===== config.mk =====
export PLATFORM = asap7
export DESIGN_NAME = merge_arb_flat
export DESIGN_NICKNAME = d
export VERILOG_FILES = /design/src/rtl/merge_pkg.sv /design/src/rtl/merge_arb_if.sv /design/src/rtl/merge_fifo.sv /design/src/rtl/merge_arb.sv /design/src/flat_wrapper.sv
export SDC_FILE = /design/constraint.sdc
export NUM_CORES = 1
export LEC_CHECK = 0
export BUFFER_PORTS_ARGS = -buffer_cell BUFx2_ASAP7_75t_R
export CORE_UTILIZATION = 40
export CORNER = TC
export DETAILED_ROUTE_END_ITERATION = 16
export SYNTH_ARGS = -nofsm -noshare
export SYNTH_HDL_FRONTEND = slang
export SYNTH_SLANG_ARGS = --single-unit

===== constraint.sdc =====
# times in ps, capacitances in fF
create_clock -name clk -period 430 [get_ports clk]
set_input_delay 0 -clock clk [delete_from_list [all_inputs] [get_ports clk]]
set_output_delay 0 -clock clk [all_outputs]
set_load 3 [all_outputs]

===== src/rtl/merge_pkg.sv =====
// Shared types and helpers for the 2-to-1 merge arbiter.
// MERGE_TAG_EN adds a source-id bit above the payload in each buffered entry.
package merge_pkg;

   typedef enum logic {SRC_L0 = 1'b0, SRC_L1 = 1'b1} src_t;

`ifdef MERGE_TAG_EN
   localparam int TAG_W = 1;
`else
   localparam int TAG_W = 0;
`endif

   function automatic int ptr_w(input int depth);
      return (depth > 1) ? $clog2(depth) : 1;
   endfunction

endpackage


===== src/rtl/merge_arb_if.sv =====
// Handshake bundle for the merge: two producer channels (L0, L1) and one consumer (R).
// R_data carries an extra MSB tag bit when MERGE_TAG_EN is defined.
interface merge_arb_if #(
   parameter int WIDTH = 4
);
   localparam int RW = WIDTH + merge_pkg::TAG_W;

   logic [WIDTH-1:0] L0_data;
   logic             L0_valid;
   logic             L0_ready;
   logic [WIDTH-1:0] L1_data;
   logic             L1_valid;
   logic             L1_ready;
   logic [RW-1:0]    R_data;
   logic             R_valid;
   logic             R_ready;

   modport slave (
      input  L0_data, L0_valid, L1_data, L1_valid, R_ready,
      output L0_ready, L1_ready, R_data, R_valid
   );

   modport master (
      output L0_data, L0_valid, L1_data, L1_valid, R_ready,
      input  L0_ready, L1_ready, R_data, R_valid
   );

endinterface


===== src/rtl/merge_fifo.sv =====
// Ring-buffer FIFO behind the merge arbiter; push is refused when full even if popping.
module merge_fifo
   import merge_pkg::*;
#(
   parameter int WIDTH_E = 4,
   parameter int DEPTH   = 2
) (
   input  logic               clk,
   input  logic               rst_n,
   input  logic               push_i,
   input  logic [WIDTH_E-1:0] push_data_i,
   input  logic               pop_i,
   output logic [WIDTH_E-1:0] pop_data_o,
   output logic               full_o,
   output logic               empty_o
);

   localparam int PW = ptr_w(DEPTH);
   localparam int CW = PW + 1;

   logic [PW-1:0]      wr_ptr_q, wr_ptr_d;
   logic [PW-1:0]      rd_ptr_q, rd_ptr_d;
   logic [CW-1:0]      count_q, count_d;
   logic [WIDTH_E-1:0] mem_q [DEPTH];
   logic               do_push, do_pop;

   assign full_o  = (count_q == CW'(DEPTH));
   assign empty_o = (count_q == '0);
   assign do_push = push_i & ~full_o;
   assign do_pop  = pop_i & ~empty_o;

   // DEPTH is a power of two, so pointers wrap by natural overflow.
   always_comb begin
      wr_ptr_d = wr_ptr_q;
      rd_ptr_d = rd_ptr_q;
      count_d  = count_q;
      if (do_push) wr_ptr_d = wr_ptr_q + PW'(1);
      if (do_pop)  rd_ptr_d = rd_ptr_q + PW'(1);
      case ({do_push, do_pop})
         2'b10:   count_d = count_q + CW'(1);
         2'b01:   count_d = count_q - CW'(1);
         default: count_d = count_q;
      endcase
   end

   always_ff @(posedge clk or negedge rst_n) begin
      if (!rst_n) begin
         wr_ptr_q <= '0;
         rd_ptr_q <= '0;
         count_q  <= '0;
      end else begin
         wr_ptr_q <= wr_ptr_d;
         rd_ptr_q <= rd_ptr_d;
         count_q  <= count_d;
      end
   end

   // Storage is not reset; contents are meaningless while count is zero.
   always_ff @(posedge clk) begin
      if (do_push) mem_q[wr_ptr_q] <= push_data_i;
   end

   assign pop_data_o = mem_q[rd_ptr_q];

endmodule


===== src/rtl/merge_arb.sv =====
// Round-robin 2-to-1 merge feeding an output FIFO; ties go to the side not granted last.
// MERGE_TAG_EN stores the winning source id as the MSB of each entry.
module merge_arb
   import merge_pkg::*;
#(
   parameter int WIDTH = 4,
   parameter int DEPTH = 2
) (
   input  logic        clk,
   input  logic        rst_n,
   merge_arb_if.slave  bus
);

   localparam int WIDTH_E = WIDTH + TAG_W;

   src_t               last_grant_q, last_grant_d;
   logic               grant_l0, grant_l1;
   logic               full, empty, push;
   logic [WIDTH-1:0]   win_data;
   logic [WIDTH_E-1:0] push_data;
   logic [WIDTH_E-1:0] head_data;

   always_comb begin
      grant_l1 = bus.L1_valid & (~bus.L0_valid | (last_grant_q == SRC_L0));
      grant_l0 = bus.L0_valid & ~grant_l1;
   end

   // Readies are held low during reset independently of the FIFO state.
   assign bus.L0_ready = rst_n & ~full & grant_l0;
   assign bus.L1_ready = rst_n & ~full & grant_l1;
   assign push         = bus.L0_ready | bus.L1_ready;
   assign win_data     = grant_l1 ? bus.L1_data : bus.L0_data;

`ifdef MERGE_TAG_EN
   assign push_data = {grant_l1, win_data};
`else
   assign push_data = win_data;
`endif

   always_comb begin
      last_grant_d = last_grant_q;
      if (push) last_grant_d = grant_l1 ? SRC_L1 : SRC_L0;
   end

   always_ff @(posedge clk or negedge rst_n) begin
      if (!rst_n) last_grant_q <= SRC_L1;
      else        last_grant_q <= last_grant_d;
   end

   merge_fifo #(
      .WIDTH_E (WIDTH_E),
      .DEPTH   (DEPTH)
   ) u_fifo (
      .clk         (clk),
      .rst_n       (rst_n),
      .push_i      (push),
      .push_data_i (push_data),
      .pop_i       (bus.R_ready),
      .pop_data_o  (head_data),
      .full_o      (full),
      .empty_o     (empty)
   );

   assign bus.R_valid = ~empty;
   assign bus.R_data  = head_data;

endmodule


===== src/flat_wrapper.sv =====
// flat-port wrapper written by rule: the top's interface ports become plain ports
module merge_arb_flat import merge_pkg::*;
#(
   parameter int WIDTH = 4,
   parameter int DEPTH = 2
)
  (clk, rst_n, bus_L0_data, bus_L0_valid, bus_L1_data, bus_L1_valid, bus_R_ready, bus_L0_ready, bus_L1_ready, bus_R_data, bus_R_valid);
  merge_arb_if #(.WIDTH(WIDTH)) bus_i ();
  input  logic clk;
  input  logic rst_n;
  input wire logic [$bits(bus_i.L0_data)-1:0] bus_L0_data;
  input wire logic [$bits(bus_i.L0_valid)-1:0] bus_L0_valid;
  input wire logic [$bits(bus_i.L1_data)-1:0] bus_L1_data;
  input wire logic [$bits(bus_i.L1_valid)-1:0] bus_L1_valid;
  input wire logic [$bits(bus_i.R_ready)-1:0] bus_R_ready;
  output wire logic [$bits(bus_i.L0_ready)-1:0] bus_L0_ready;
  output wire logic [$bits(bus_i.L1_ready)-1:0] bus_L1_ready;
  output wire logic [$bits(bus_i.R_data)-1:0] bus_R_data;
  output wire logic [$bits(bus_i.R_valid)-1:0] bus_R_valid;
  assign bus_i.L0_data = bus_L0_data;
  assign bus_i.L0_valid = bus_L0_valid;
  assign bus_i.L1_data = bus_L1_data;
  assign bus_i.L1_valid = bus_L1_valid;
  assign bus_i.R_ready = bus_R_ready;
  assign bus_L0_ready = bus_i.L0_ready;
  assign bus_L1_ready = bus_i.L1_ready;
  assign bus_R_data = bus_i.R_data;
  assign bus_R_valid = bus_i.R_valid;
  merge_arb #(.WIDTH(WIDTH), .DEPTH(DEPTH)) u_core (.clk(clk), .rst_n(rst_n), .bus(bus_i));
endmodule

# Word level (Yosys, flattened, before mapping)
# Memories as Yosys holds them, arrays and structs flattened.
# Cells that the tools add are included.
# Widths: inputs -> output; s select.
# op_classes
add_sub_neg,4
eq_ne,3
mux,5
bitwise,14
n_reduce_logical,2
# ops
operator,n
$and 1x1->1,7
$not 1->1,5
$eq 2x2->1 const B,2
$mux 4,1
$pmux 2 s2,1
$mux 1,3
$add 1x1->1 const B,2
$add 2x1->2 const B,1
$eq 2x1->1 const B,1
$logic_not 2->1,1
$or 1x1->1,2
$reduce_bool 2->1,1
$sub 2x1->2 const B,1
# totals
regBits,5
mem_bits_rw,8
output_inout_bits,7
elab_cells,33
n_memories,1
# mem_list
name,depth,word_bits,rd,rd_ports_with_merged_regs,wr,line,rtl
u_core.u_fifo.mem_q,2,4,1,0,1,merge_fifo.sv:24,logic [WIDTH_E-1:0] mem_q [DEPTH];

# Logic depth before layout (Yosys ltp)
# Gate-level depths: netlist (run 1).
# logic_depth
word_depth,10
ltp_mapped,5
mapped_depth_nobuf,4

# Hierarchy
# Synthesis (run 1) repeated with hierarchy kept, for this count alone.
# hier_totals
cells_unflattened,89
hier_area_um2,10.993
# modules_own_cells
mod,instances,cells_per_inst,area_per_inst_um2,seq_area_each_um2
merge_fifo,1,67,8.588,3.849
merge_arb,1,22,2.406,0.379

# Worst setup path before layout (run 1)
# Ideal clock, no wire load.
# synth_timing
kind,register to register
from,register u_core.u_fifo.count_q[0]
to,memory u_core.u_fifo.mem_q[0][2]
t_arrival_ps,197.3
required_ps,412.0
setup_slack_ps,214.7
path_stages_with_launch,6
path_buffers,1
path_cell_list,DFFASRHQNx1 > INVx1 > OA211x2 > BUFx12f > AO21x1 > OA21x2
# synth_between
elab_chain_cells,8
elab_cells_between_ends,9
# synth_rtl
element,line,rtl
start: declaration,merge_fifo.sv:23,"logic [CW-1:0] count_q, count_d;"
start signal: assignment,merge_fifo.sv:54,count_q <= count_d;
$eq 2x2->1 (*),merge_fifo.sv:27,assign full_o = (count_q == CW'(DEPTH));
$not 1->1 (*),"merge_fifo.sv:29, merge_arb.sv:29, merge_arb.sv:30",
$and 1x1->1,"merge_arb.sv:29, merge_arb.sv:30",
"$and 1x1->1, on equally long branches","merge_arb.sv:29, merge_arb.sv:30",
$or 1x1->1,merge_arb.sv:31,assign push = bus.L0_ready | bus.L1_ready;
$and 1x1->1 (*),merge_fifo.sv:29,assign do_push = push_i & ~full_o;
$mux 1 (*),merge_fifo.sv:60,if (do_push) mem_q[wr_ptr_q] <= push_data_i;
$mux 1 (not written as such) (*),merge_fifo.sv:60,
end: declaration,merge_fifo.sv:24,
# Mark *: on every way between the ends. The rest lies on a longest branch, timed or not.

# Final worst setup path (run 1)
# layout_timing
from,register u_core.u_fifo.count_q[0]
to,memory u_core.u_fifo.mem_q[1][0]
# The elaborated chain is that of the path after synthesis.

==> summary.md, run 1 <==
The run finished with clean final reports. The final number of max-transition violations is 0, and the remaining antenna violation count after routing is 0. At the pin with the least slew margin, the transition time is 90.37 ps. In this run the power density over the cells is 15030 nW/µm².

The cell chosen for the clock root is BUFx2_ASAP7_75t_R. The total number of placement rows came out at 18. The count of cells along the worst hold path is 3, and the reg-to-reg setup timing slack is 198 ps. Synthesis handed over a netlist of 83 instances. The weighted congestion reported at the end of routability-driven placement was 0.4999; the worst max-slew margin expressed relative to the limit was 71.76%. For the number of buffers added by the clock tree synthesis step, the log shows 3.

Among cell families on the critical path, the largest total delay comes from compound AO/OA/AOI/OAI gates. In the routed layout, each cell is associated on average with a via count of 5.205. Core area: 24.93 µm². The run gives 5.432 mV as the worst supply voltage drop on vdd.

Hold timing on the final database bottoms out at a slack of 1.863 ps. The cell at the slowest stage of the critical path is DFFASRHQNx1_ASAP7_75t_R. The wire length after detailed routing is 191 µm. The top achievable clock speed was 4.306 GHz. The startpoint identified for the worst hold timing path is bus_L0_data[3].

The register clock-pin slew on the reported worst setup and hold paths is 25 ps, and the number of top-level pins is 20. Max-cap violations in this run came to 0. The startpoint of the most critical register-to-register path was u_core.u_fifo.count_q[0]. In this run, placement finished with an instance count of 140. The final number of setup-violating endpoints was 0; the depth of the worst register-to-register path was 4.

On the worst path, the slowest cell contributes a delay of 74 ps. In the final design database the tool counted 129 nets. Buffers added to address setup during post-CTS repair amount to 0.

Total congestion overflow: 0. During placement, the flow inserted port buffers numbering 19. The count of cells in the finished layout, fillers not included, comes to 151. The worst setup path category is register to register.

The sequential cell area fraction in the yosys report is 39.08%. The run gives 1 as the H-tree depth. Walking the worst path, the cells encountered are INVx1 > OA211x2 > AO21x1 > OA21x2. Count of yosys warnings during synthesis: 1. The logs give 2.702 ps for the setup clock skew after layout and 21 for the distinct cell type count of the synthesized netlist.

The first detailed-routing pass took 2 iterations. Cells fill 55.73% of the core in the end. Classification of the worst-slack hold path: input pin to register.

For the worst setup path, the data arrival time is 263 ps. In this run the critical register-to-register path is captured at u_core.u_fifo.mem_q[1][0]. The detailed router's first-iteration violation count is 33.

Setup repair after global routing left no endpoint under its margin. 0 antenna diodes ended up in the layout. Setup total negative slack on the finished layout was measured at 0 ps.

The average routed wire per standard cell works out to 1.265 µm. Global routing consumed, over all layers together, 5.025% of the routing resources. The post-route DRC violation count is 0, and the mean area per synthesized cell is 0.1303 µm². Critical path startpoint category: a register.

The signed area change from the synthesized netlist to the final layout was 28.44%; the sink count of the clock tree was 13. Clock latency on the worst-skew pair, taken at its later pin, is 41 ps. For the half-perimeter wire length after detailed placement, the log shows 151.6 µm.

The path with the worst hold slack has its endpoint at u_core.u_fifo.mem_q[0][3]. Along the worst path, the maximum fanout reaches 13. TritonCTS built the clock tree. The post-route netlist has 48.70% of its cells at a drive strength greater than 1.

The minimum period implied by the final worst setup slack was 232.2 ps. The ratio of final minimum period to clock period works out to 54.01%. In this run the static leakage power is 9.735 nW. The detailed router placed 786 vias in this run.

Counting flops and latches in the post-synthesis netlist gives 13. Entering global routing, the biggest net connects 14 pins. At the worst endpoint, the required time is 461 ps.

In this run the vertical extent of the chip is 7.200 µm. For this design, the CTS-stage hold fixing added 6 buffers. The die is 7.200 µm wide. The buffers plus inverters on the worst setup path was 1. The final hold violation count was 0; the maximum buffer depth of the clock tree was 2. The logs give 815 for the via count of the first global-routing pass and 328 µm for the wire length of the first global-routing pass. After synthesis the cells add up to 10.82 µm². The die covers 51.84 µm².

STA classifies the critical path endpoint as a register. The initial standard-cell utilization of the core is 43.39%, and the number of gates resized after cts is 0.
[routing by layer]
metal | vias up | global-route usage, % | routed length [µm]
M2 | 415 | 11.11 | 83
M6 | 0 | 0 | 0
M7 | - | 0 | 0
M1 | 335 | - | -
M4 | 9 | 3.361 | 20
M3 | 27 | 8.370 | 79
M5 | 0 | 2.261 | 7
[state kept, by name (all words and copies together) (netlist names)]
signal,count
u_core.u_fifo.rd_ptr_q,1
u_core.last_grant_q,1
u_core.u_fifo.wr_ptr_q,1
u_core.u_fifo.mem_q,8
u_core.u_fifo.count_q,2
[logic make-up after synthesis]
| logic type | share of synthesized area [%] |
|---|---|
| simple gates | 12.67 |
| other cells | 0.4043 |
| flops | 39.08 |
| compound gates | 35.04 |
| buf+inv | 8.086 |
| xor+xnor | 4.717 |
[synth_stat cells]
library cell / count / share of area [%]
BUFx2_ASAP7_75t_R: 1 / 0.67
AO21x1_ASAP7_75t_R: 15 / 12
BUFx12f_ASAP7_75t_R: 1 / 2.4
OA211x2_ASAP7_75t_R: 5 / 5.4
AND2x2_ASAP7_75t_R: 1 / 0.81
TIEHIx1_ASAP7_75t_R: 1 / 0.40
NAND2x1_ASAP7_75t_R: 6 / 4.9
NAND2x2_ASAP7_75t_R: 2 / 2.7
OAI21x1_ASAP7_75t_R: 3 / 3.2
DFFASRHQNx1_ASAP7_75t_R: 5 / 18
AND3x1_ASAP7_75t_R: 1 / 0.81
OR2x2_ASAP7_75t_R: 2 / 1.6
DFFHQNx1_ASAP7_75t_R: 8 / 22
AOI21x1_ASAP7_75t_R: 1 / 1.1
INVx1_ASAP7_75t_R: 11 / 4.4
NOR2x1_ASAP7_75t_R: 1 / 0.81
INVx2_ASAP7_75t_R: 1 / 0.54
XNOR2x1_ASAP7_75t_R: 2 / 3.2
AND5x1_ASAP7_75t_R: 1 / 1.1
XNOR2x2_ASAP7_75t_R: 1 / 1.5
OA21x2_ASAP7_75t_R: 14 / 13
[where the power goes]
part           switching, W  internal (W)  leakage, nW
registers         0.0000205     0.0000652         2.70
logic             0.0000453     0.0000565         6.77
clock network     0.0000118    0.00000945        0.273
total             0.0000777      0.000131         9.73
[final cells by class]
cell class / count / area (µm²)
multi-input combinational: 55 / 5.672
timing repair buffer: 26 / 1.895
tap: 36 / 1.050
sequential: 13 / 4.228
clock buffer: 4 / 0.2916
inverter: 12 / 0.5395
fill: 153 / 11.04
tie: 5 / 0.2187
[worst max-delay path by stage]
stage / cells past startpoint / slack (ps) / end / startpoint
2_1_floorplan: 5 / 215 / u_core.u_fifo.mem_q[0][2] / u_core.u_fifo.count_q[0]
3_3_place_gp: 4 / 202 / u_core.u_fifo.mem_q[1][0] / u_core.u_fifo.count_q[0]
3_5_place_dp: 4 / 200 / u_core.u_fifo.mem_q[0][0] / u_core.u_fifo.count_q[0]
4_1_cts: 4 / 199 / u_core.u_fifo.mem_q[1][0] / u_core.u_fifo.count_q[0]
5_1_grt: 4 / 194 / u_core.u_fifo.mem_q[1][1] / u_core.u_fifo.count_q[0]
6_report: 4 / 198 / u_core.u_fifo.mem_q[1][0] / u_core.u_fifo.count_q[0]
[through the flow]
step / total power, W / setup slack, ps / instance area, µm²
floorplan: 0.0001698 / 214.7 / 10.99
detailed placement: 0.0001878 / 199.7 / 13.09
global placement: 0.0001871 / 202.0 / 13.09
CTS: 0.0002099 / 199.4 / 13.82
finish: 0.0002088 / 197.8 / 13.89
global route: 0.0002169 / 194.2 / 13.89
[tightest hold or removal path: stages]
cell and delay [ps]:
BUFx2_ASAP7_75t_R 15, AO21x1_ASAP7_75t_R 22, OA21x2_ASAP7_75t_R 23
[placed cells by master, fill, tap and decap left out]
cell type and count:
NOR2x1_ASAP7_75t_R 1, OR2x2_ASAP7_75t_R 2, AND5x1_ASAP7_75t_R 1, XNOR2x2_ASAP7_75t_R 1
AO21x1_ASAP7_75t_R 15, AND2x2_ASAP7_75t_R 1, INVx1_ASAP7_75t_R 11, NAND2x2_ASAP7_75t_R 2
DFFASRHQNx1_ASAP7_75t_R 5, DFFHQNx1_ASAP7_75t_R 8, AND3x1_ASAP7_75t_R 1, OAI21x1_ASAP7_75t_R 3
INVx2_ASAP7_75t_R 1, XNOR2x1_ASAP7_75t_R 2, OA211x2_ASAP7_75t_R 5, NAND2x1_ASAP7_75t_R 6
AOI21x1_ASAP7_75t_R 1, TIEHIx1_ASAP7_75t_R 5, OA21x2_ASAP7_75t_R 14, BUFx2_ASAP7_75t_R 30
No activity file was read; power rests on OpenSTA's default activity.
==> inputs of run 2 (changes only) <==
--- a/config.mk
+++ b/config.mk
@@ -9,6 +9,7 @@
 export CORE_UTILIZATION = 40
 export CORNER = TC
 export DETAILED_ROUTE_END_ITERATION = 16
+export PLACE_DENSITY = 0.66
 export SYNTH_ARGS = -nofsm -noshare
 export SYNTH_HDL_FRONTEND = slang
 export SYNTH_SLANG_ARGS = --single-unit
==> constraint.sdc (replaced) <==
# times in ps, capacitances in fF
create_clock -name clk -period 204 [get_ports clk]
set_input_delay 0 -clock clk [delete_from_list [all_inputs] [get_ports clk]]
set_output_delay 0 -clock clk [all_outputs]
set_load 3 [all_outputs]
==> run 2 against run 1 <==
Compared with the run above:
- the run now ends with negative setup slack unresolved
- cell area increased by 5.7%
- register-to-register slack lost 190 ps
- cell count grew 4.6%
- critical path depth rose by 1
- hold slack gained 0.63 ps
- combinational power rose to 2.6 times the previous value
- worst setup slack got worse by 200 ps
- sequential share of layout area shrank 1.6 points
- critical endpoint is now bus_L0_ready
- count of clock-buffer cells in the layout unchanged
- clock skew shrank 0.27 ps
- routed wire length unchanged
- highest routed layer unchanged
- global-route usage decreased by 0.30 points
==> summary.md, run 2 (same netlist as run 1, synthesis figures left out) <==
The core area came out at 24.93 µm². TritonCTS built the clock tree. The startpoint identified for the worst register-to-register timing path is u_core.u_fifo.count_q[0]. Ranked by flip-flop count, first place goes to u_core.u_fifo.mem_q. In the final layout, the share of cells above drive strength 1 is 52.46%. The tools report the global-route track usage on M4 as 2.787%.

After detailed routing, the number of remaining DRC violations is 0. For this run, the detailed router's first-pass iteration total came to 2. Of all nets on the critical path, the largest fanout is 3.

For this block, the initial DRC count from the detailed router was 21. Counting I/O delays and the setup requirement, the final critical path takes 209.3 ps. The worst setup path is captured at an output pin. Cell at the slowest stage of the critical path: DFFASRHQNx1_ASAP7_75t_R.

The worst hold path startpoint was bus_L0_data[0]. The floorplan step defined a die boundary enclosing 51.84 µm². The min-delay analysis places its worst path in the category input pin to register. Global routing used 4.726% of the available tracks across all layers.

Final hold violation count: 0. Clock-pin slew was measured on the worst setup and hold paths at 25 ps. The total via count in the routed design came out at 836.

The worst setup path is of the register to output pin kind. The top cell types in the final layout, fill and taps aside, are 27 x BUFx2_ASAP7_75t_R, 15 x AO21x1_ASAP7_75t_R, 14 x OA21x2_ASAP7_75t_R. The congestion estimate from routability-driven global placement came to 0.5040. STA puts the critical path data arrival time at 209 ps. For the number of filler cells placed in the layout, the log shows 144. Leaving out fill and tap cells, the most frequent cell in the layout is BUFx2_ASAP7_75t_R.

Static timing analysis puts the maximum clock frequency at 4.779 GHz. The run gives 1 as the final number of setup-violating endpoints. The largest registers in the layout are u_core.u_fifo.mem_q (8), u_core.u_fifo.count_q (2). The slew at the pin closest to its max-slew limit came out at 68.37 ps. The number of buffer cells added on primary ports came out at 19. The worst-case IR drop observed on VDD is 12.78 mV.

The M3 track demand over resource came out at 8.620%. In this run the remaining antenna-violating nets after routing total 0. The tools report the design internal power as 0.0003009 W.

Using the TritonRoute via totals, the vias-per-cell ratio works out to 5.291. The tools report the total non-filler cell area in the finished layout as 14.68 µm². The busiest metal layer after global routing is M2. The clock arrives with 2.434 ps of skew. The run gives 14 as the maximum number of pins on one net before global-route repair. The wire length of the first global-routing pass was 319 µm. In this run the power spent charging and discharging nets is 0.0001684 W. The clock network is responsible for 9.4% of the overall power. Dividing the detail-routed wire length by the instance count gives 1.209 µm. Walking the worst path, the cells encountered are INVx2 > BUFx6f > OA21x2 > AND3x1 > BUFx3.

Setup repair after global routing could not meet its margin everywhere. The checks that failed: negative setup slack. Number of buffers added by the clock tree synthesis step: 3.

The sink count of the clock tree is 13. The number of top-level pins is 20. In this run the vertical extent of the chip is 7.200 µm. The total number of cells along the worst setup path was 5; the total number of nets in the final design was 136. The power per standard cell area was 31970 nW/µm². The flow ran to the end, but the final reports show violations. Among cell families on the critical path, the largest total delay comes from flip-flops. Worst max-slew margin expressed relative to the limit: 78.63%. Measured in cells, the most critical reg-to-reg path has a length of 4. Data on the critical path is required at its endpoint by 204 ps.

The tool flagged a number of max-cap violations equal to 0. The worst flop-to-flop path endpoint was u_core.u_fifo.mem_q[1][0]. Of the total power, combinational logic draws 57.3%. The least setup slack across all paths after layout is -5.252 ps, and the signed area change from the synthesized netlist to the final layout is 35.72%. Global routing used 10.30% of the available M2 tracks. The placement-stage worst setup slack was 5.771 ps; the wire length after detailed routing was 191 µm. The run gives 789 as the via count of the first global-routing pass. The floorplan has 18 rows. The logs give 41 ps for the latest clock arrival within the worst-skew pair and 2 for the maximum buffer depth of the clock tree.

The standard cell area after detailed placement was 13.63 µm²; the x dimension of the die was 7.200 µm. In this run the register-to-register setup slack is 3 ps. The H-tree depth is 1. The initial standard-cell utilization of the core was 43.39%. In this run the worst setup path begins at u_core.u_fifo.count_q[0]. Share of total power in sequential cells: 33.2%. The total congestion overflow is 0, and the switching power share of the total is 35.88%. Number of flip-flops in the largest register: 8. The tools report the critical path startpoint category as a register. The ratio of final minimum period to clock period was 102.6%. The most critical setup path has its endpoint at bus_L0_ready. The final number of max-transition violations came out at 0.

The analysis attributes to cell leakage a power of 10.85 nW. The number of diodes added for antenna fixing came out at 0. For the half-perimeter wire length after detailed placement, the log shows 150.8 µm.

Together, buffers and inverters on the worst path number 3. The longest individual stage delay on the worst path works out to 68 ps. The cell sitting at the root of the clock tree is a BUFx2_ASAP7_75t_R.
==> run 2: cell types whose count changed in the layout (fill, tap and decap cells not counted), sizes merged <==
cell,delta
BUF,+7
==> run 2: cell type report <==
type	instances	area, µm²	share of cell area (%)
Multi-Input combinational cell	55	5.672	38.63
Clock buffer	4	0.2916	1.986
Tie cell	5	0.2187	1.490
Sequential cell	13	4.228	28.80
Tap cell	36	1.050	7.150
Inverter	12	0.5540	3.774
Timing Repair Buffer	33	2.668	18.17
==> run 2: worst min-delay path by stage <==
stage	cells after the start	to	slack, ps
floorplan	0	u_core.last_grant_q	-27
global placement	2	u_core.u_fifo.count_q[1]	14
detailed placement	2	u_core.u_fifo.count_q[1]	14
CTS	4	u_core.last_grant_q	0.4
global route	3	u_core.u_fifo.mem_q[0][0]	0.8
finish	3	u_core.u_fifo.mem_q[0][0]	2
==> run 2: worst reg2reg max path: stages (launching register included) <==
cell and delay, ps:
DFFASRHQNx1_ASAP7_75t_R 68, INVx2_ASAP7_75t_R 15, OA211x2_ASAP7_75t_R 56, AO21x1_ASAP7_75t_R 31, OA21x2_ASAP7_75t_R 22
==> run 2: through the flow <==
step	hold slack [ps]	utilization [%]	std cells	power [W]	setup TNS (ps)
finish	2.492	58.89	158	0.0004693	-5.252
global route	0.7977	58.89	158	0.0004870	-19.61
CTS	0.4173	58.60	157	0.0004719	-5.034
detailed placement	13.80	54.68	146	0.0004106	0
global placement	13.63	54.68	146	0.0004082	0
floorplan	-26.67	-	87	0.0003585	-25.40
==> run 2: layer usage <==
layer	share of wire, %	up-vias	wire length [µm]
M7	0	-	0
M6	0	0	0
M5	3.1	0	6
M4	12	6	23
M3	45	38	85
M2	40	442	76
M1	-	350	-
==> run 2: power groups by stage <==
stage | clock network, W | registers, W | logic, W
after floorplan | 0 | 0.000171 | 0.000188
after global placement | 0 | 0.000173 | 0.000235
after detailed placement | 0 | 0.000174 | 0.000237
after CTS | 0.0000445 | 0.000156 | 0.000271
after global routing | 0.0000474 | 0.000158 | 0.000282
final | 0.0000442 | 0.000156 | 0.000269
==> run 2: repair_timing <==
action | 4_1_cts | 5_1_grt
hold buffers | 4 | 1
pin swaps | 0 | 4
resized for setup | 2 | 0
hold endpoints to repair | 6 | 1
endpoints found under the setup margin | 6 | 8
setup buffers | 3 | 0
